## config.mk

```make
export PLATFORM = ihp-sg13g2
export DESIGN_NAME = bus_cycle_ctrl
export DESIGN_NICKNAME = d
export VERILOG_FILES = /design/src/rtl/bus_cycle_ctrl.sv
export SDC_FILE = /design/constraint.sdc
export NUM_CORES = 1
export LEC_CHECK = 0
export ABC_AREA = 1
export ABC_CLOCK_PERIOD_IN_PS = 5200
export BUFFER_PORTS_ARGS = -buffer_cell sg13g2_buf_2
export CAP_MARGIN = 15
export CORE_AREA = 20 20 110 157
export DETAILED_ROUTE_END_ITERATION = 10
export DIE_AREA = 0 0 130 177
export PLACE_DENSITY = 0.93
export SYNTH_ARGS = -nofsm -noshare
export SYNTH_HDL_FRONTEND = slang
export SYNTH_SLANG_ARGS = --single-unit
```

## constraint.sdc

```tcl
create_clock -name clk -period 5.2 [get_ports clk]
set_input_delay 0.26 -clock clk [delete_from_list [all_inputs] [get_ports clk]]
set_output_delay 0.26 -clock clk [all_outputs]
set_load 0.005 [all_outputs]
```

## src/rtl/bus_cycle_ctrl.sv

```systemverilog
// Bus-cycle sequencer: runs one core request as T1-T2-T3-(TW..)-T4 on the external bus,
// with a bounded wait-state counter that forces T4 with err on timeout.
module bus_cycle_ctrl #(
  parameter int unsigned MAX_WAIT = 7
) (
  input  logic        clk,
  input  logic        reset,
  input  logic        req,
  input  logic        req_wr,
  input  logic [19:0] req_addr,
  input  logic [15:0] req_wdata,
  output logic        req_ready,
  input  logic        ready,
  input  logic [15:0] data_in,
  output logic [19:0] Direction,
  output logic        RD_WR,
  output logic        ale,
  output logic        strb,
  output logic [15:0] data_out,
  output logic        data_oe,
  output logic        done,
  output logic        err,
  output logic [15:0] rdata
);

  typedef enum logic [2:0] {S_IDLE, S_T1, S_T2, S_T3, S_TW, S_T4} state_t;

  localparam logic [7:0] MAX_W = MAX_WAIT[7:0];

  state_t      state, state_nx;
  logic [7:0]  wait_cnt, wait_cnt_nx;
  logic [15:0] wdata_q, wdata_nx;
  logic [19:0] dir_nx;
  logic        rdwr_nx, ale_nx, strb_nx, data_oe_nx, done_nx, err_nx;
  logic [15:0] data_out_nx, rdata_nx;
  logic        to_t4, tmo;

  assign req_ready = (state == S_IDLE);

  // Outputs are loaded on the edge that enters a state, so they are valid for that whole state.
  always_comb begin
    state_nx    = state;
    wait_cnt_nx = wait_cnt;
    wdata_nx    = wdata_q;
    dir_nx      = Direction;
    rdwr_nx     = RD_WR;
    ale_nx      = 1'b0;
    strb_nx     = strb;
    data_out_nx = data_out;
    data_oe_nx  = data_oe;
    done_nx     = 1'b0;
    err_nx      = 1'b0;
    rdata_nx    = rdata;
    to_t4       = 1'b0;
    tmo         = 1'b0;
    case (state)
      S_IDLE: begin
        if (req) begin
          state_nx    = S_T1;
          dir_nx      = req_addr;
          rdwr_nx     = req_wr;
          wdata_nx    = req_wdata;
          ale_nx      = 1'b1;
          wait_cnt_nx = 8'd0;
        end
      end
      S_T1: begin
        state_nx = S_T2;
        strb_nx  = 1'b1;
        if (RD_WR) begin
          data_oe_nx  = 1'b1;
          data_out_nx = wdata_q;
        end
      end
      S_T2: state_nx = S_T3;
      S_T3: begin
        if (ready) begin
          to_t4 = 1'b1;
          if (!RD_WR) rdata_nx = data_in;
        end else if (MAX_W == 8'd0) begin
          to_t4 = 1'b1;
          tmo   = 1'b1;
        end else begin
          state_nx    = S_TW;
          wait_cnt_nx = 8'd1;
        end
      end
      S_TW: begin
        if (ready) begin
          to_t4 = 1'b1;
          if (!RD_WR) rdata_nx = data_in;
        end else if (wait_cnt == MAX_W) begin
          to_t4 = 1'b1;
          tmo   = 1'b1;
        end else begin
          wait_cnt_nx = wait_cnt + 8'd1;
        end
      end
      S_T4:    state_nx = S_IDLE;
      default: state_nx = S_IDLE;
    endcase
    if (to_t4) begin
      state_nx    = S_T4;
      strb_nx     = 1'b0;
      data_oe_nx  = 1'b0;
      data_out_nx = 16'h0000;
      done_nx     = 1'b1;
      err_nx      = tmo;
      if (tmo && !RD_WR) rdata_nx = 16'hFFFF;
    end
  end

  always_ff @(posedge clk or posedge reset) begin
    if (reset) begin
      state     <= S_IDLE;
      wait_cnt  <= 8'd0;
      wdata_q   <= 16'h0000;
      Direction <= 20'h00000;
      RD_WR     <= 1'b0;
      ale       <= 1'b0;
      strb      <= 1'b0;
      data_out  <= 16'h0000;
      data_oe   <= 1'b0;
      done      <= 1'b0;
      err       <= 1'b0;
      rdata     <= 16'h0000;
    end else begin
      state     <= state_nx;
      wait_cnt  <= wait_cnt_nx;
      wdata_q   <= wdata_nx;
      Direction <= dir_nx;
      RD_WR     <= rdwr_nx;
      ale       <= ale_nx;
      strb      <= strb_nx;
      data_out  <= data_out_nx;
      data_oe   <= data_oe_nx;
      done      <= done_nx;
      err       <= err_nx;
      rdata     <= rdata_nx;
    end
  end

endmodule

```

## Word level (Yosys, flattened, before mapping)

Cells that the tools add are included.

- Register bits: 85
- Input port bits: 57
- Output and inout port bits: 59

- Mux-type cells: 32
- Eq/ne operators: 12
- Reduce and logical (&&, ||, !) cells: 11
- Add/sub/neg operators: 1

Operators with widths:

| kind | count |
|---|---|
| two-way mux 16 bit | 8 |
| two-way mux 8 bit | 4 |
| one-hot mux 8 bit (3 select lines) | 1 |
| one-hot mux 3 bit (5 select lines) | 1 |
| two-way mux 1 bit | 14 |
| != test 2 bit (second input constant) | 5 |
| two-way mux 3 bit | 3 |
| adder 8 x 1 -> 8 bit (second input constant) | 1 |
| equality test 8 x 3 -> 1 bit (second input constant) | 1 |
| equality test 3 x 2 -> 1 bit (second input constant) | 2 |
| AND reduction 5 bit | 1 |
| AND reduction 2 bit | 2 |
| nonzero test 2 bit | 2 |
| equality test 3 x 1 -> 1 bit (second input constant) | 1 |
| equality test 3 bit (second input constant) | 1 |
| logical NOT 3 bit | 1 |
| != test 3 x 2 -> 1 bit (second input constant) | 1 |
| != test 3 bit (second input constant) | 1 |
| AND reduction 3 bit | 1 |
| nonzero test 3 bit | 1 |
| one-hot mux 1 bit (2 select lines) | 1 |
| OR reduction 2 bit | 1 |
| logical AND 1 bit | 1 |
| logical NOT 1 bit | 1 |

## Depth between registers and ports, before layout

Gate-level depths: netlist of the first run.

- Depth after elaboration: 7
- Mapped depth: 10
- Mapped depth without buffers: 9

## Least setup slack after synthesis of the first run

OpenSTA, ideal clock, no wires.

- Path type: reg2reg
- Start: register state[1]
- End: register data_out[0]
- Setup time: 0.130 ns
- Clock period less this slack: 1.069 ns
- Stages on the path, launching flop included: 11
- Slack: 4.131 ns
- Arrival: 0.939 ns
- Required time: 5.070 ns
- Cell sequence: dfrbpq_1 inv_2 nand3_1 buf_4 nand2_2 nand2_2 nand2_2 nor2_2 buf_8 nand2_1 o21ai_1

- Cells in the longest elaborated chain, start to end: 4
- Elaborated cells between the ends (all ways): 8

Ends and longest elaborated chain:

| item | line | source |
|---|---|---|
| start: declaration | 30 | `state_t state, state_nx;` |
| start signal: assignment | 128 | `state <= state_nx;` |
| equality test 3 bit or equality test 3 x 2 -> 1 bit (tied branches) | 56 | `case (state)` |
| one-hot mux 1 bit (2 select lines) | 56 |  |
| nonzero test 2 bit (no source line) | - |  |
| AND reduction 2 bit (no source line) | - |  |
| end signal: assignment | 135 | `data_out <= data_out_nx;` |
| end: declaration | 19 | `output logic [15:0] data_out,` |

Several ways; a longest one is shown, not always the timed one.
A chain may end at the register's enable or synchronous reset.

## Worst setup path after layout of the first run

- Start: register state[1]
- End: register wait_cnt[5]

- Cells in the longest elaborated chain, start to end: 3
- Elaborated cells between the ends (all ways): 10

Ends and longest elaborated chain:

| item | line | source |
|---|---|---|
| equality test 3 bit (tied with other cells) | 56 |  |
| != test 2 bit (no source line) or nonzero test 3 bit (tied branches) | - |  |
| AND reduction 5 bit (no source line) | - |  |
| end signal: assignment | 129 | `wait_cnt <= wait_cnt_nx;` |
| end: declaration | 31 | `logic [7:0] wait_cnt, wait_cnt_nx;` |

Several ways; a longest one is shown, not always the timed one.

==> results.md, run 1 <==
* RSZ-0062 raised after global routing: no
* Die ar. at 23000 um^2
* Core Area at 11900 um^2
* Maximum vdd drop at 0.00245 V
* Hold buffer count at CTS at 0
* # IOs at 116
* Fmax at 660 MHz
* DP Area at 7540 um^2
* Pwr Density at 286 nW/um^2
* CTS buffer count at 17
* Nets@finish at 547
* GPL Wtd Cong at 0.560
* MaxCap Viol Count at 0
* Post_cts resized at 0
* Netlist cell types at 22
* Routed wl Metal4 at 495 um
* Most frequent CP cell: nand3_1
* Vias in the first global route at 2892
* Critical path capture point type: flop
* Final count of pins violating max slew at 0
* Crit path launch type: flop
* Path depth of the worst reg2reg path at 8
* Final period utilization at 29.2%
* Placement Rows at 35
* Synthesis-stage register bit count at 85
* Dpl hpwl at 10400 um
* Gr usage total at 7.85%
* DIE HEIGHT at 177 um
* Share of layout cells above drive strength 1 at 27.7%
* Failing checks: fanout limit
* Post-synthesis cell area at 6410 um^2
* Clk Latency, worst-skew pair at 0.33 ns
* Initial Util at 54.0%
* Port bufs at 115
* Worst-path clk slew at 0.03 ns
* CTS tree: done
* Crit path largest cell delay at 0.27 ns
* Crit path kind: flop to flop
* Register area share after synthesis at 65.0%
* Leak at 303 nW
* Worst hold endpoint: err$_DFF_PP0_
* Vias per cell at 5.72
* Clock Sinks at 85
* YS warnings at 1
* Worst Min Path Start: ready
* Slew @ Worst Pin at 0.310 ns
* Routed length on Metal3 at 5090 um
* CP max stage cell: nand3_1
* Total grt overflow at 0
* Worst R2R End: wait_cnt[5]$_DFFE_PP0P_
* Initial antenna violation count at 0
* Fill cells at 538
* Clk_skew at 0.00451 ns
* Hold path cells at 2
* FF-to-FF Start: state[1]$_DFFE_PP0P_
* Reg-to-reg slack, setup at 3.68 ns
* Hold Vio Cnt, Final at 0
* Status: complete, but fails checks
* Largest net degree at the start of global routing at 17
* Crit-path cells: inv_2 -> nand3_1 -> inv_1 -> nand3_1 -> nand3_1 -> buf_1 -> nand2_1 -> o21ai_1
* Via count at 2853
* Max-fanout violation count at 1
* Final Cell Area at 7990 um^2
* Pre-CTS setup slack at 3.66 ns
* Ant. Diodes at 0
* Post-Route WL at 12800 um
* Gate Count Post-Synth at 339
* Critical path peak fanout at 8
* Area Overhead vs Synth at 24.7%
* Routed length on Metal2 at 7180 um
* CP arrival at 1.71 ns
* Num tapcells at 0
* # DRC at 0
* Worst EP required at 5.40 ns
* Remaining antenna violation count at 0
* CTS H-tree depth at 4
* Die W at 130 um
* Buf/Inv on CP at 3
* First-pass GRT wire length at 19700 um
* Per-cell routed wire length at 25.6 um
* Tmin final at 1.52 ns
* Post-CTS setup buffers at 0
* Setup slack after layout at 3.68 ns
* Largest delay share family, worst path: simple AND/OR/NAND/NOR gates
* Syn nets at 396
* Synthesized area per cell at 18.9 um^2
* Hold Path Class: input pin to flop
* Worst slew margin at 87.6%
* Sum Neg Setup Slack at 0 ns
* Drt pass-1 iters at 4
* Setup Viol. Count Final at 0
* Maximum clock insertion buffer count at 2
* Initial DRC Count at 145
* CTS root buf: buf_4
worst max path at each step:
stage	start	end	slack, ns	cells after the start
6_report	state[1]$_DFFE_PP0P_	wait_cnt[5]$_DFFE_PP0P_	3.68	8
5_1_grt	state[1]$_DFFE_PP0P_	wait_cnt[5]$_DFFE_PP0P_	3.53	8
4_1_cts	state[1]$_DFFE_PP0P_	wait_cnt[5]$_DFFE_PP0P_	3.72	8
3_5_place_dp	reset	data_out[4]$_DFFE_PP0P_	3.66	6
3_3_place_gp	reset	data_out[4]$_DFFE_PP0P_	3.70	6
2_1_floorplan	reset	Direction[0]$_DFFE_PP0P_	3.26	1
cells in the mapped netlist (all sizes together):
cell type	n	share of area (%)
a21o	1	0.20
a21oi	21	3.0
buf	16	2.3
dfrbpq	85	65
inv	35	3.0
mux2	20	5.7
nand2	55	6.4
nand2b	2	0.28
nand3	25	3.5
nand3b	1	0.20
nand4	1	0.17
nor2	29	3.4
nor2b	3	0.42
nor3	3	0.42
o21ai	41	5.8
xor2	1	0.23
final cells by class:
class / instances / area [um^2] / area share, %
inverter: 35 / 192 / 2.41
timing repair buffer: 148 / 1280 / 16.0
multi-input combinational: 203 / 1900 / 23.8
clock inverter: 11 / 59.9 / 0.749
sequential: 85 / 4160 / 52.1
clock buffer: 17 / 392 / 4.90
layer usage:
| metal | up-vias | share of wire, % | global-route usage [%] |
|---|---|---|---|
| Metal1 | 1487 | - | - |
| Metal2 | 1287 | 56 | 22.3 |
| Metal3 | 76 | 40 | 10.7 |
| Metal4 | 3 | 3.9 | 0.125 |
| Metal5 | - | 0.070 | 0 |
state kept, by name (all words and copies together) (netlist names):
signal,flops
data_out,16
wdata_q,16
rdata,16
err,1
done,1
Direction,20
RD_WR,1
strb,1
wait_cnt,8
data_oe,1
ale,1
state,3
layout by cell type, fill, tap and decap left out, types with 16 or more instances in the layout:
cell type | synthesis | final
nand2_1 | 52 | 52
buf_8 | 1 | 16
buf_2 | 6 | 115
nor2_1 | 27 | 27
o21ai_1 | 41 | 41
buf_1 | 8 | 33
nand3_1 | 25 | 25
dfrbpq_1 | 85 | 85
a21oi_1 | 21 | 21
inv_1 | 34 | 45
mux2_1 | 20 | 20
report_power, final:
group          switching [mW]  internal [mW]
logic                   0.281          0.255
clock network           0.161          0.238
registers              0.0885           1.26
total                   0.531           1.75
cell families after synthesis:
| group | after synthesis | synth area share (%) |
|---|---|---|
| and+or+nand+nor | 119 | 14.8 |
| DFF | 85 | 65.0 |
| AOI/OAI and AO/OA | 63 | 8.97 |
| xor gates and xnor gates | 1 | 0.226 |
| buffers and inverters | 51 | 5.35 |
| muxes | 20 | 5.66 |
through the flow:
stage,hold slack [ns],total power [mW],std cells,util (%)
global route,0.0676,2.40,499,67.3
global placement,0.277,1.86,471,63.5
detailed placement,0.282,1.90,471,63.5
finish,0.0778,2.28,499,67.3
CTS,0.0696,2.30,499,67.3
floorplan,0.265,1.63,339,-
Power figures use the tool's default switching activity.
==> run 2: changes to the inputs <==
==> config.mk (replaced) <==
export PLATFORM = ihp-sg13g2
export DESIGN_NAME = bus_cycle_ctrl
export DESIGN_NICKNAME = d
export VERILOG_FILES = /design/src/rtl/bus_cycle_ctrl.sv
export SDC_FILE = /design/constraint.sdc
export NUM_CORES = 1
export LEC_CHECK = 0
export ABC_AREA = 0
export ABC_CLOCK_PERIOD_IN_PS = 1550
export BUFFER_PORTS_ARGS = -buffer_cell sg13g2_buf_2
export CAP_MARGIN = 15
export CORE_AREA = 20 20 113 162
export DETAILED_ROUTE_END_ITERATION = 10
export DIE_AREA = 0 0 133 182
export PLACE_DENSITY = 0.9
export SYNTH_ARGS = -nofsm -noshare
export SYNTH_HDL_FRONTEND = slang
export SYNTH_SLANG_ARGS = --single-unit
==> constraint.sdc (replaced) <==
create_clock -name clk -period 1.55 [get_ports clk]
set_input_delay 0.0775 -clock clk [delete_from_list [all_inputs] [get_ports clk]]
set_output_delay 0.0775 -clock clk [all_outputs]
set_load 0.005 [all_outputs]
==> run 2 against run 1 <==
  * Die area is 5.2% higher
  * Core utilization is 4.4 points higher
  * Combinational power rose to 3.7 times the previous value
  * Final area is 13% higher
  * Fmax up 13%
  * The flow still finishes with violations (fanout limit)
  * Clock skew grew 0.0074 ns
  * Critical path depth fell by 2
  * Synthesized cell count is 10% lower
  * Via count increased by 11%
  * Non-clock buffer count grew 56
  * Worst hold slack worse by 0.057 ns
  * Critical endpoint is now wait_cnt[1]$_DFFE_PP0P_
==> results.md, run 2 <==
* First-pass GRT wire length at 23900 um
* Gr usage total at 9.24%
* MaxCap Viol Count at 0
* CTS H-tree depth at 4
* Worst EP required at 1.78 ns
* Post-synthesis cell area at 6600 um^2
* Max-fanout violation count at 1
* Dpl hpwl at 10700 um
* Worst-path clk slew at 0.04 ns
* Core Area at 12600 um^2
* CTS tree: done
* # IOs at 116
* Post_cts resized at 0
* DIE HEIGHT at 182 um
* DP Area at 7700 um^2
* GPL Wtd Cong at 0.558
* Ant. Diodes at 0
* YS warnings at 1
* Die ar. at 24200 um^2
* CTS buffer count at 17
* Via count at 3164
* Final count of pins violating max slew at 0
* CP arrival at 1.58 ns
* Post-synth top cells: 85 x dfrbpq_1, 60 x nand2_1, 40 x mux2_1, 19 x nand3_1, 13 x nand2_2
* Post-synth top area cell: dfrbpq_1
* Clk_skew at 0.0119 ns
* Gate Count Post-Synth at 304
* Synthesis-stage register bit count at 85
* Post-CTS setup buffers at 0
* Final Cell Area at 9050 um^2
* Clk Latency, worst-skew pair at 0.34 ns
* Hold path cells at 3
* Remaining antenna violation count at 0
* Crit path launch type: flop
* Largest net degree at the start of global routing at 17
* Max reg flops at 20
* Hold Vio Cnt, Final at 0
* Vias in the first global route at 3106
* Path depth of the worst reg2reg path at 6
* Netlist cell types at 32
* Nets@finish at 569
* Worst R2R End: wait_cnt[1]$_DFFE_PP0P_
* Per-cell routed wire length at 30.9 um
* Initial antenna violation count at 0
* Syn nets at 361
* Final Instance Count excl. Fillers at 521
* Yosys top cell area share at 63.1%
* Hold Path Class: input pin to flop
* Reg-to-reg slack, setup at 0.20 ns
* Status: complete, but fails checks
* Hold buffer count at CTS at 55
* Final period utilization at 86.9%
* Pwr Density at 876 nW/um^2
* Synthesized area per cell at 21.7 um^2
* Top_reg_cell synth: dfrbpq_1
* Hold_ws at 0.0213 ns
* Share of layout cells above drive strength 1 at 31.3%
* Maximum vdd drop at 0.00806 V
* Tot Pwr at 7.92 mW
* Register area share after synthesis at 63.1%
* Most common cell after layout, fill and taps aside: buf_2
* Maximum clock insertion buffer count at 2
* Clock Sinks at 85
* Area Overhead vs Synth at 37.1%
* Most frequent cell after synthesis: dfrbpq_1
* Worst Min Path Start: ready
* Initial Util at 52.3%
* Synth top area cells: dfrbpq_1 63%, mux2_1 11%, nand2_1 6.6%, nand3_1 2.6%, nand2_2 2.1%
* Crit path kind: flop to flop
* Worst hold endpoint: wait_cnt[5]$_DFFE_PP0P_
* CTS root buf: buf_4
* Most frequent cells in the layout: 116 x buf_2, 85 x dfrbpq_1, 60 x nand2_1, 55 x dlygate4sd3_1, 40 x mux2_1
* Critical path peak fanout at 6
* Failing checks: fanout limit
* RSZ-0062 raised after global routing: no
* Die W at 133 um
* Vias per cell at 6.07
* Critical path capture point type: flop
* # DRC at 0
* Leak at 313 nW
* Worst slew margin at 89.5%
* Post-Place Cells at 438
* Port bufs at 115
* FF-to-FF Start: state[0]$_DFFE_PP0P_
* Slew @ Worst Pin at 0.264 ns
* Total grt overflow at 0
* Sum Neg Setup Slack at 0 ns
* Fmax at 742 MHz
* Post-Route WL at 16100 um
* Initial DRC Count at 230
* Largest register by flop count: Direction
* Placement Rows at 36
* Num tapcells at 0
* Drt pass-1 iters at 4
* Setup Viol. Count Final at 0
* Tmin final at 1.35 ns
==> run 2: cell count changes after synthesis, sizes merged, moves of 2 or more <==
cell / before / now
nand2: 55 / 73
and4: 0 / 2
a21oi: 21 / 17
mux2: 20 / 40
and3: 0 / 3
inv: 35 / 9
a21o: 1 / 5
or4: 0 / 2
nor2: 29 / 6
o21ai: 41 / 8
and2: 0 / 5
nand3: 25 / 19
==> run 2: kinds of logic (layout without fill, tap and decap cells) <==
kind of cell	count (synthesis)	after routing	share of synthesized area (%)
buffers and inverters	24	241	3.69
AOI/OAI and AO/OA	31	31	5.22
xor gates and xnor gates	1	1	0.220
DFF	85	85	63.1
and+or+nand+nor	123	123	16.7
muxes	40	40	11.0
==> run 2: worst max-delay path by stage <==
| stage | cells after the start | slack, ns | end | startpoint |
|---|---|---|---|---|
| final | 6 | 0.20 | wait_cnt[1]$_DFFE_PP0P_ | state[0]$_DFFE_PP0P_ |
| after global placement | 6 | 0.28 | wait_cnt[1]$_DFFE_PP0P_ | state[0]$_DFFE_PP0P_ |
| after CTS | 6 | 0.20 | wait_cnt[1]$_DFFE_PP0P_ | state[0]$_DFFE_PP0P_ |
| after global routing | 6 | 0.12 | rdata[7]$_DFF_PP0_ | state[0]$_DFFE_PP0P_ |
| after detailed placement | 6 | 0.22 | wait_cnt[1]$_DFFE_PP0P_ | state[0]$_DFFE_PP0P_ |
| after floorplan | 6 | 0.49 | wait_cnt[1]$_DFFE_PP0P_ | state[0]$_DFFE_PP0P_ |
==> run 2: critical path, cell delays in order, from the launching register on <==
cell and delay, ns:
dfrbpq_1 0.25, nor2b_2 0.16, a22oi_1 0.18, o21ai_1 0.21, buf_1 0.19, nand3_1 0.12, a21o_1 0.13
==> run 2: power breakdown <==
group | switching, mW | total [mW] | internal [mW]
combinational | 0.895 | 1.96 | 1.07
clock | 0.578 | 1.38 | 0.800
sequential | 0.368 | 4.58 | 4.21
total | 1.84 | 7.92 | 6.08
==> run 2: metrics by stage <==
step | worst slack [ns] | utilization (%)
after floorplan | 0.494 | -
after global placement | 0.277 | 61.1
after detailed placement | 0.216 | 61.1
after CTS | 0.203 | 71.8
after global routing | 0.118 | 71.8
final | 0.203 | 71.8
==> run 2: area by class of cell <==
| class | instances | area (um^2) |
|---|---|---|
| flip-flops and latches | 85 | 4160 |
| fillers | 485 | 3560 |
| multi-input cells | 195 | 2190 |
| repair buffers | 204 | 2190 |
| clock buffers | 17 | 392 |
| clock inverters | 11 | 59.9 |
| inverters | 9 | 50.8 |
==> run 2: per-layer routing <==
metal | vias to the layer above | share of wire (%) | GRT usage, % | wire (um)
Metal4 | 0 | 2.4 | 0 | 388
Metal2 | 1529 | 63 | 28.2 | 10100
Metal5 | - | 0 | 0 | 0
Metal1 | 1528 | - | - | -
Metal3 | 107 | 35 | 11.0 | 5580
==> run 3: changes to the inputs <==
--- a/config.mk
+++ b/config.mk
@@ -13,6 +13,7 @@
 export DETAILED_ROUTE_END_ITERATION = 10
 export DIE_AREA = 0 0 133 182
 export PLACE_DENSITY = 0.9
+export REMOVE_ABC_BUFFERS = 1
 export SYNTH_ARGS = -nofsm -noshare
 export SYNTH_HDL_FRONTEND = slang
 export SYNTH_SLANG_ARGS = --single-unit
==> run 3 against run 2 <==
  * The flow still finishes with violations (fanout limit)
  * Routed wire length decreased by 8.5%
  * Largest cell class unchanged
  * Power decreased by 1.2%
  * Sequential power about the same
  * Die area unchanged
  * Via count decreased by 7.3%
  * Highest routed layer unchanged
==> results.md, run 3 (synthesis results as in run 2) <==
* First-pass GRT wire length at 21900 um
* FF-to-FF Start: state[0]$_DFFE_PP0P_
* DP Area at 7710 um^2
* GPL Wtd Cong at 0.587
* Vias per cell at 5.62
* Most frequent cells in the layout: 119 x buf_2, 85 x dfrbpq_1, 60 x nand2_1, 55 x dlygate4sd3_1, 40 x mux2_1
* CTS root buf: buf_4
* CTS tree: done
* Final Cell Area at 9060 um^2
* Vias in the first global route at 3042
* Placement Rows at 36
* Worst EP required at 1.77 ns
* Clk_skew at 0.0141 ns
* Sum Neg Setup Slack at 0 ns
* CP arrival at 1.55 ns
* Critical Path Stages at 6
* Crit path largest cell delay at 0.27 ns
* Largest register by flop count: Direction
* Setup Viol. Count Final at 0
* Post-Route WL at 14700 um
* Die ar. at 24200 um^2
* Per-cell routed wire length at 28.2 um
* Maximum clock insertion buffer count at 2
* Max reg flops at 20
* Worst R2R End: rdata[14]$_DFF_PP0_
* Failing checks: fanout limit
* Post-Place Cells at 439
* Routed length on Metal2 at 8720 um
* Leak at 308 nW
* Total grt overflow at 0
* Tmin final at 1.33 ns
* Largest net degree at the start of global routing at 17
* Post_cts resized at 0
* Port bufs at 115
* Final count of pins violating max slew at 0
* Final Instance Count excl. Fillers at 522
* Slew @ Worst Pin at 0.277 ns
* Crit path launch type: flop
* Critical path capture point type: flop
* Multi-input gate area at 2190 um^2
* Tot Pwr at 7.83 mW
* MaxCap Viol Count at 0
* Via count at 2934
* Initial antenna violation count at 0
* CTS H-tree depth at 4
* Area Overhead vs Synth at 37.3%
* Crit path kind: flop to flop
* Worst slew margin at 88.9%
* Pwr Density at 864 nW/um^2
* Remaining antenna violation count at 0
* Fill cells at 509
* Maximum vdd drop at 0.00893 V
* Drt pass-1 iters at 4
* Initial DRC Count at 132
* Path depth of the worst reg2reg path at 6
* Max-fanout violation count at 1
* Largest delay share family, worst path: simple AND/OR/NAND/NOR gates
* RSZ-0062 raised after global routing: no
* Share of layout cells above drive strength 1 at 31.6%
* Die W at 133 um
* Hold Vio Cnt, Final at 0
* Reg-to-reg slack, setup at 0.22 ns
* Post-CTS setup buffers at 0
* Most common cell after layout, fill and taps aside: buf_2
* Routed wl Metal4 at 282 um
* Num tapcells at 0
* Clk Latency, worst-skew pair at 0.35 ns
* Ant. Diodes at 0
* Nets@finish at 570
* Final period utilization at 85.6%
* Reg area at 4160 um^2
* Status: complete, but fails checks
* Gr usage total at 8.42%
* Worst setup path start: state[0]$_DFFE_PP0P_
* Crit-path cells: nor2b_2 -> a22oi_1 -> nor3_2 -> buf_2 -> nand2_2 -> nand3_1
* CTS buffer count at 17
* Dpl hpwl at 10400 um
* DIE HEIGHT at 182 um
* Routed length on Metal3 at 5740 um
* # DRC at 0
* Core Area at 12600 um^2
* # IOs at 116
* Hold Path Class: input pin to asynchronous set/reset pin
* Clock Sinks at 85
* Fmax at 754 MHz
* Critical path peak fanout at 8
* CP max stage cell: nor3_2
* Setup crit end: rdata[14]$_DFF_PP0_
* Hold buffer count at CTS at 55
* Initial Util at 52.3%
* Buf/Inv on CP at 1
* Worst-path clk slew at 0.04 ns
[run 3: changes by cell type in the layout (fill, tap and decap cells not counted), sizes merged]
cell / delta
buf: +1
[run 3: where the power goes]
group,switching (mW),internal [mW]
clock network,0.565,0.800
logic,0.831,1.07
registers,0.345,4.21
total,1.74,6.09
[run 3: cell type report]
class	count	area share (%)
clock inverters	11	0.661
flip-flops and latches	85	46.0
repair buffers	205	24.3
clock buffers	17	4.33
multi-input cells	195	24.2
inverters	9	0.541
[run 3: per-layer routing]
metal / track usage [%] / up-vias / share of wire (%)
Metal3: 11.3 / 49 / 39
Metal1: - / 1525 / -
Metal5: 0 / - / 0
Metal4: 0.231 / 0 / 1.9
Metal2: 23.7 / 1360 / 59
[run 3: how the worst min path moves through the flow]
stage / startpoint / to / slack (ns) / cells past startpoint
global placement: data_in[14] / rdata[14]$_DFF_PP0_ / 0.27 / 3
finish: reset / err$_DFF_PP0_ / 0.11 / 2
floorplan: data_in[10] / rdata[10]$_DFF_PP0_ / 0.20 / 2
detailed placement: data_in[7] / rdata[7]$_DFF_PP0_ / 0.27 / 3
global route: reset / err$_DFF_PP0_ / 0.14 / 2
CTS: reset / err$_DFF_PP0_ / 0.1 / 2
[run 3: through the flow]
step	util, %	setup slack [ns]	hold WS, ns
6_report	71.8	0.224	0.106
5_1_grt	71.8	0.141	0.145
4_1_cts	71.8	0.210	0.0967
3_5_place_dp	61.1	0.224	0.270
3_3_place_gp	61.1	0.327	0.266
2_1_floorplan	-	-0.487	0.198
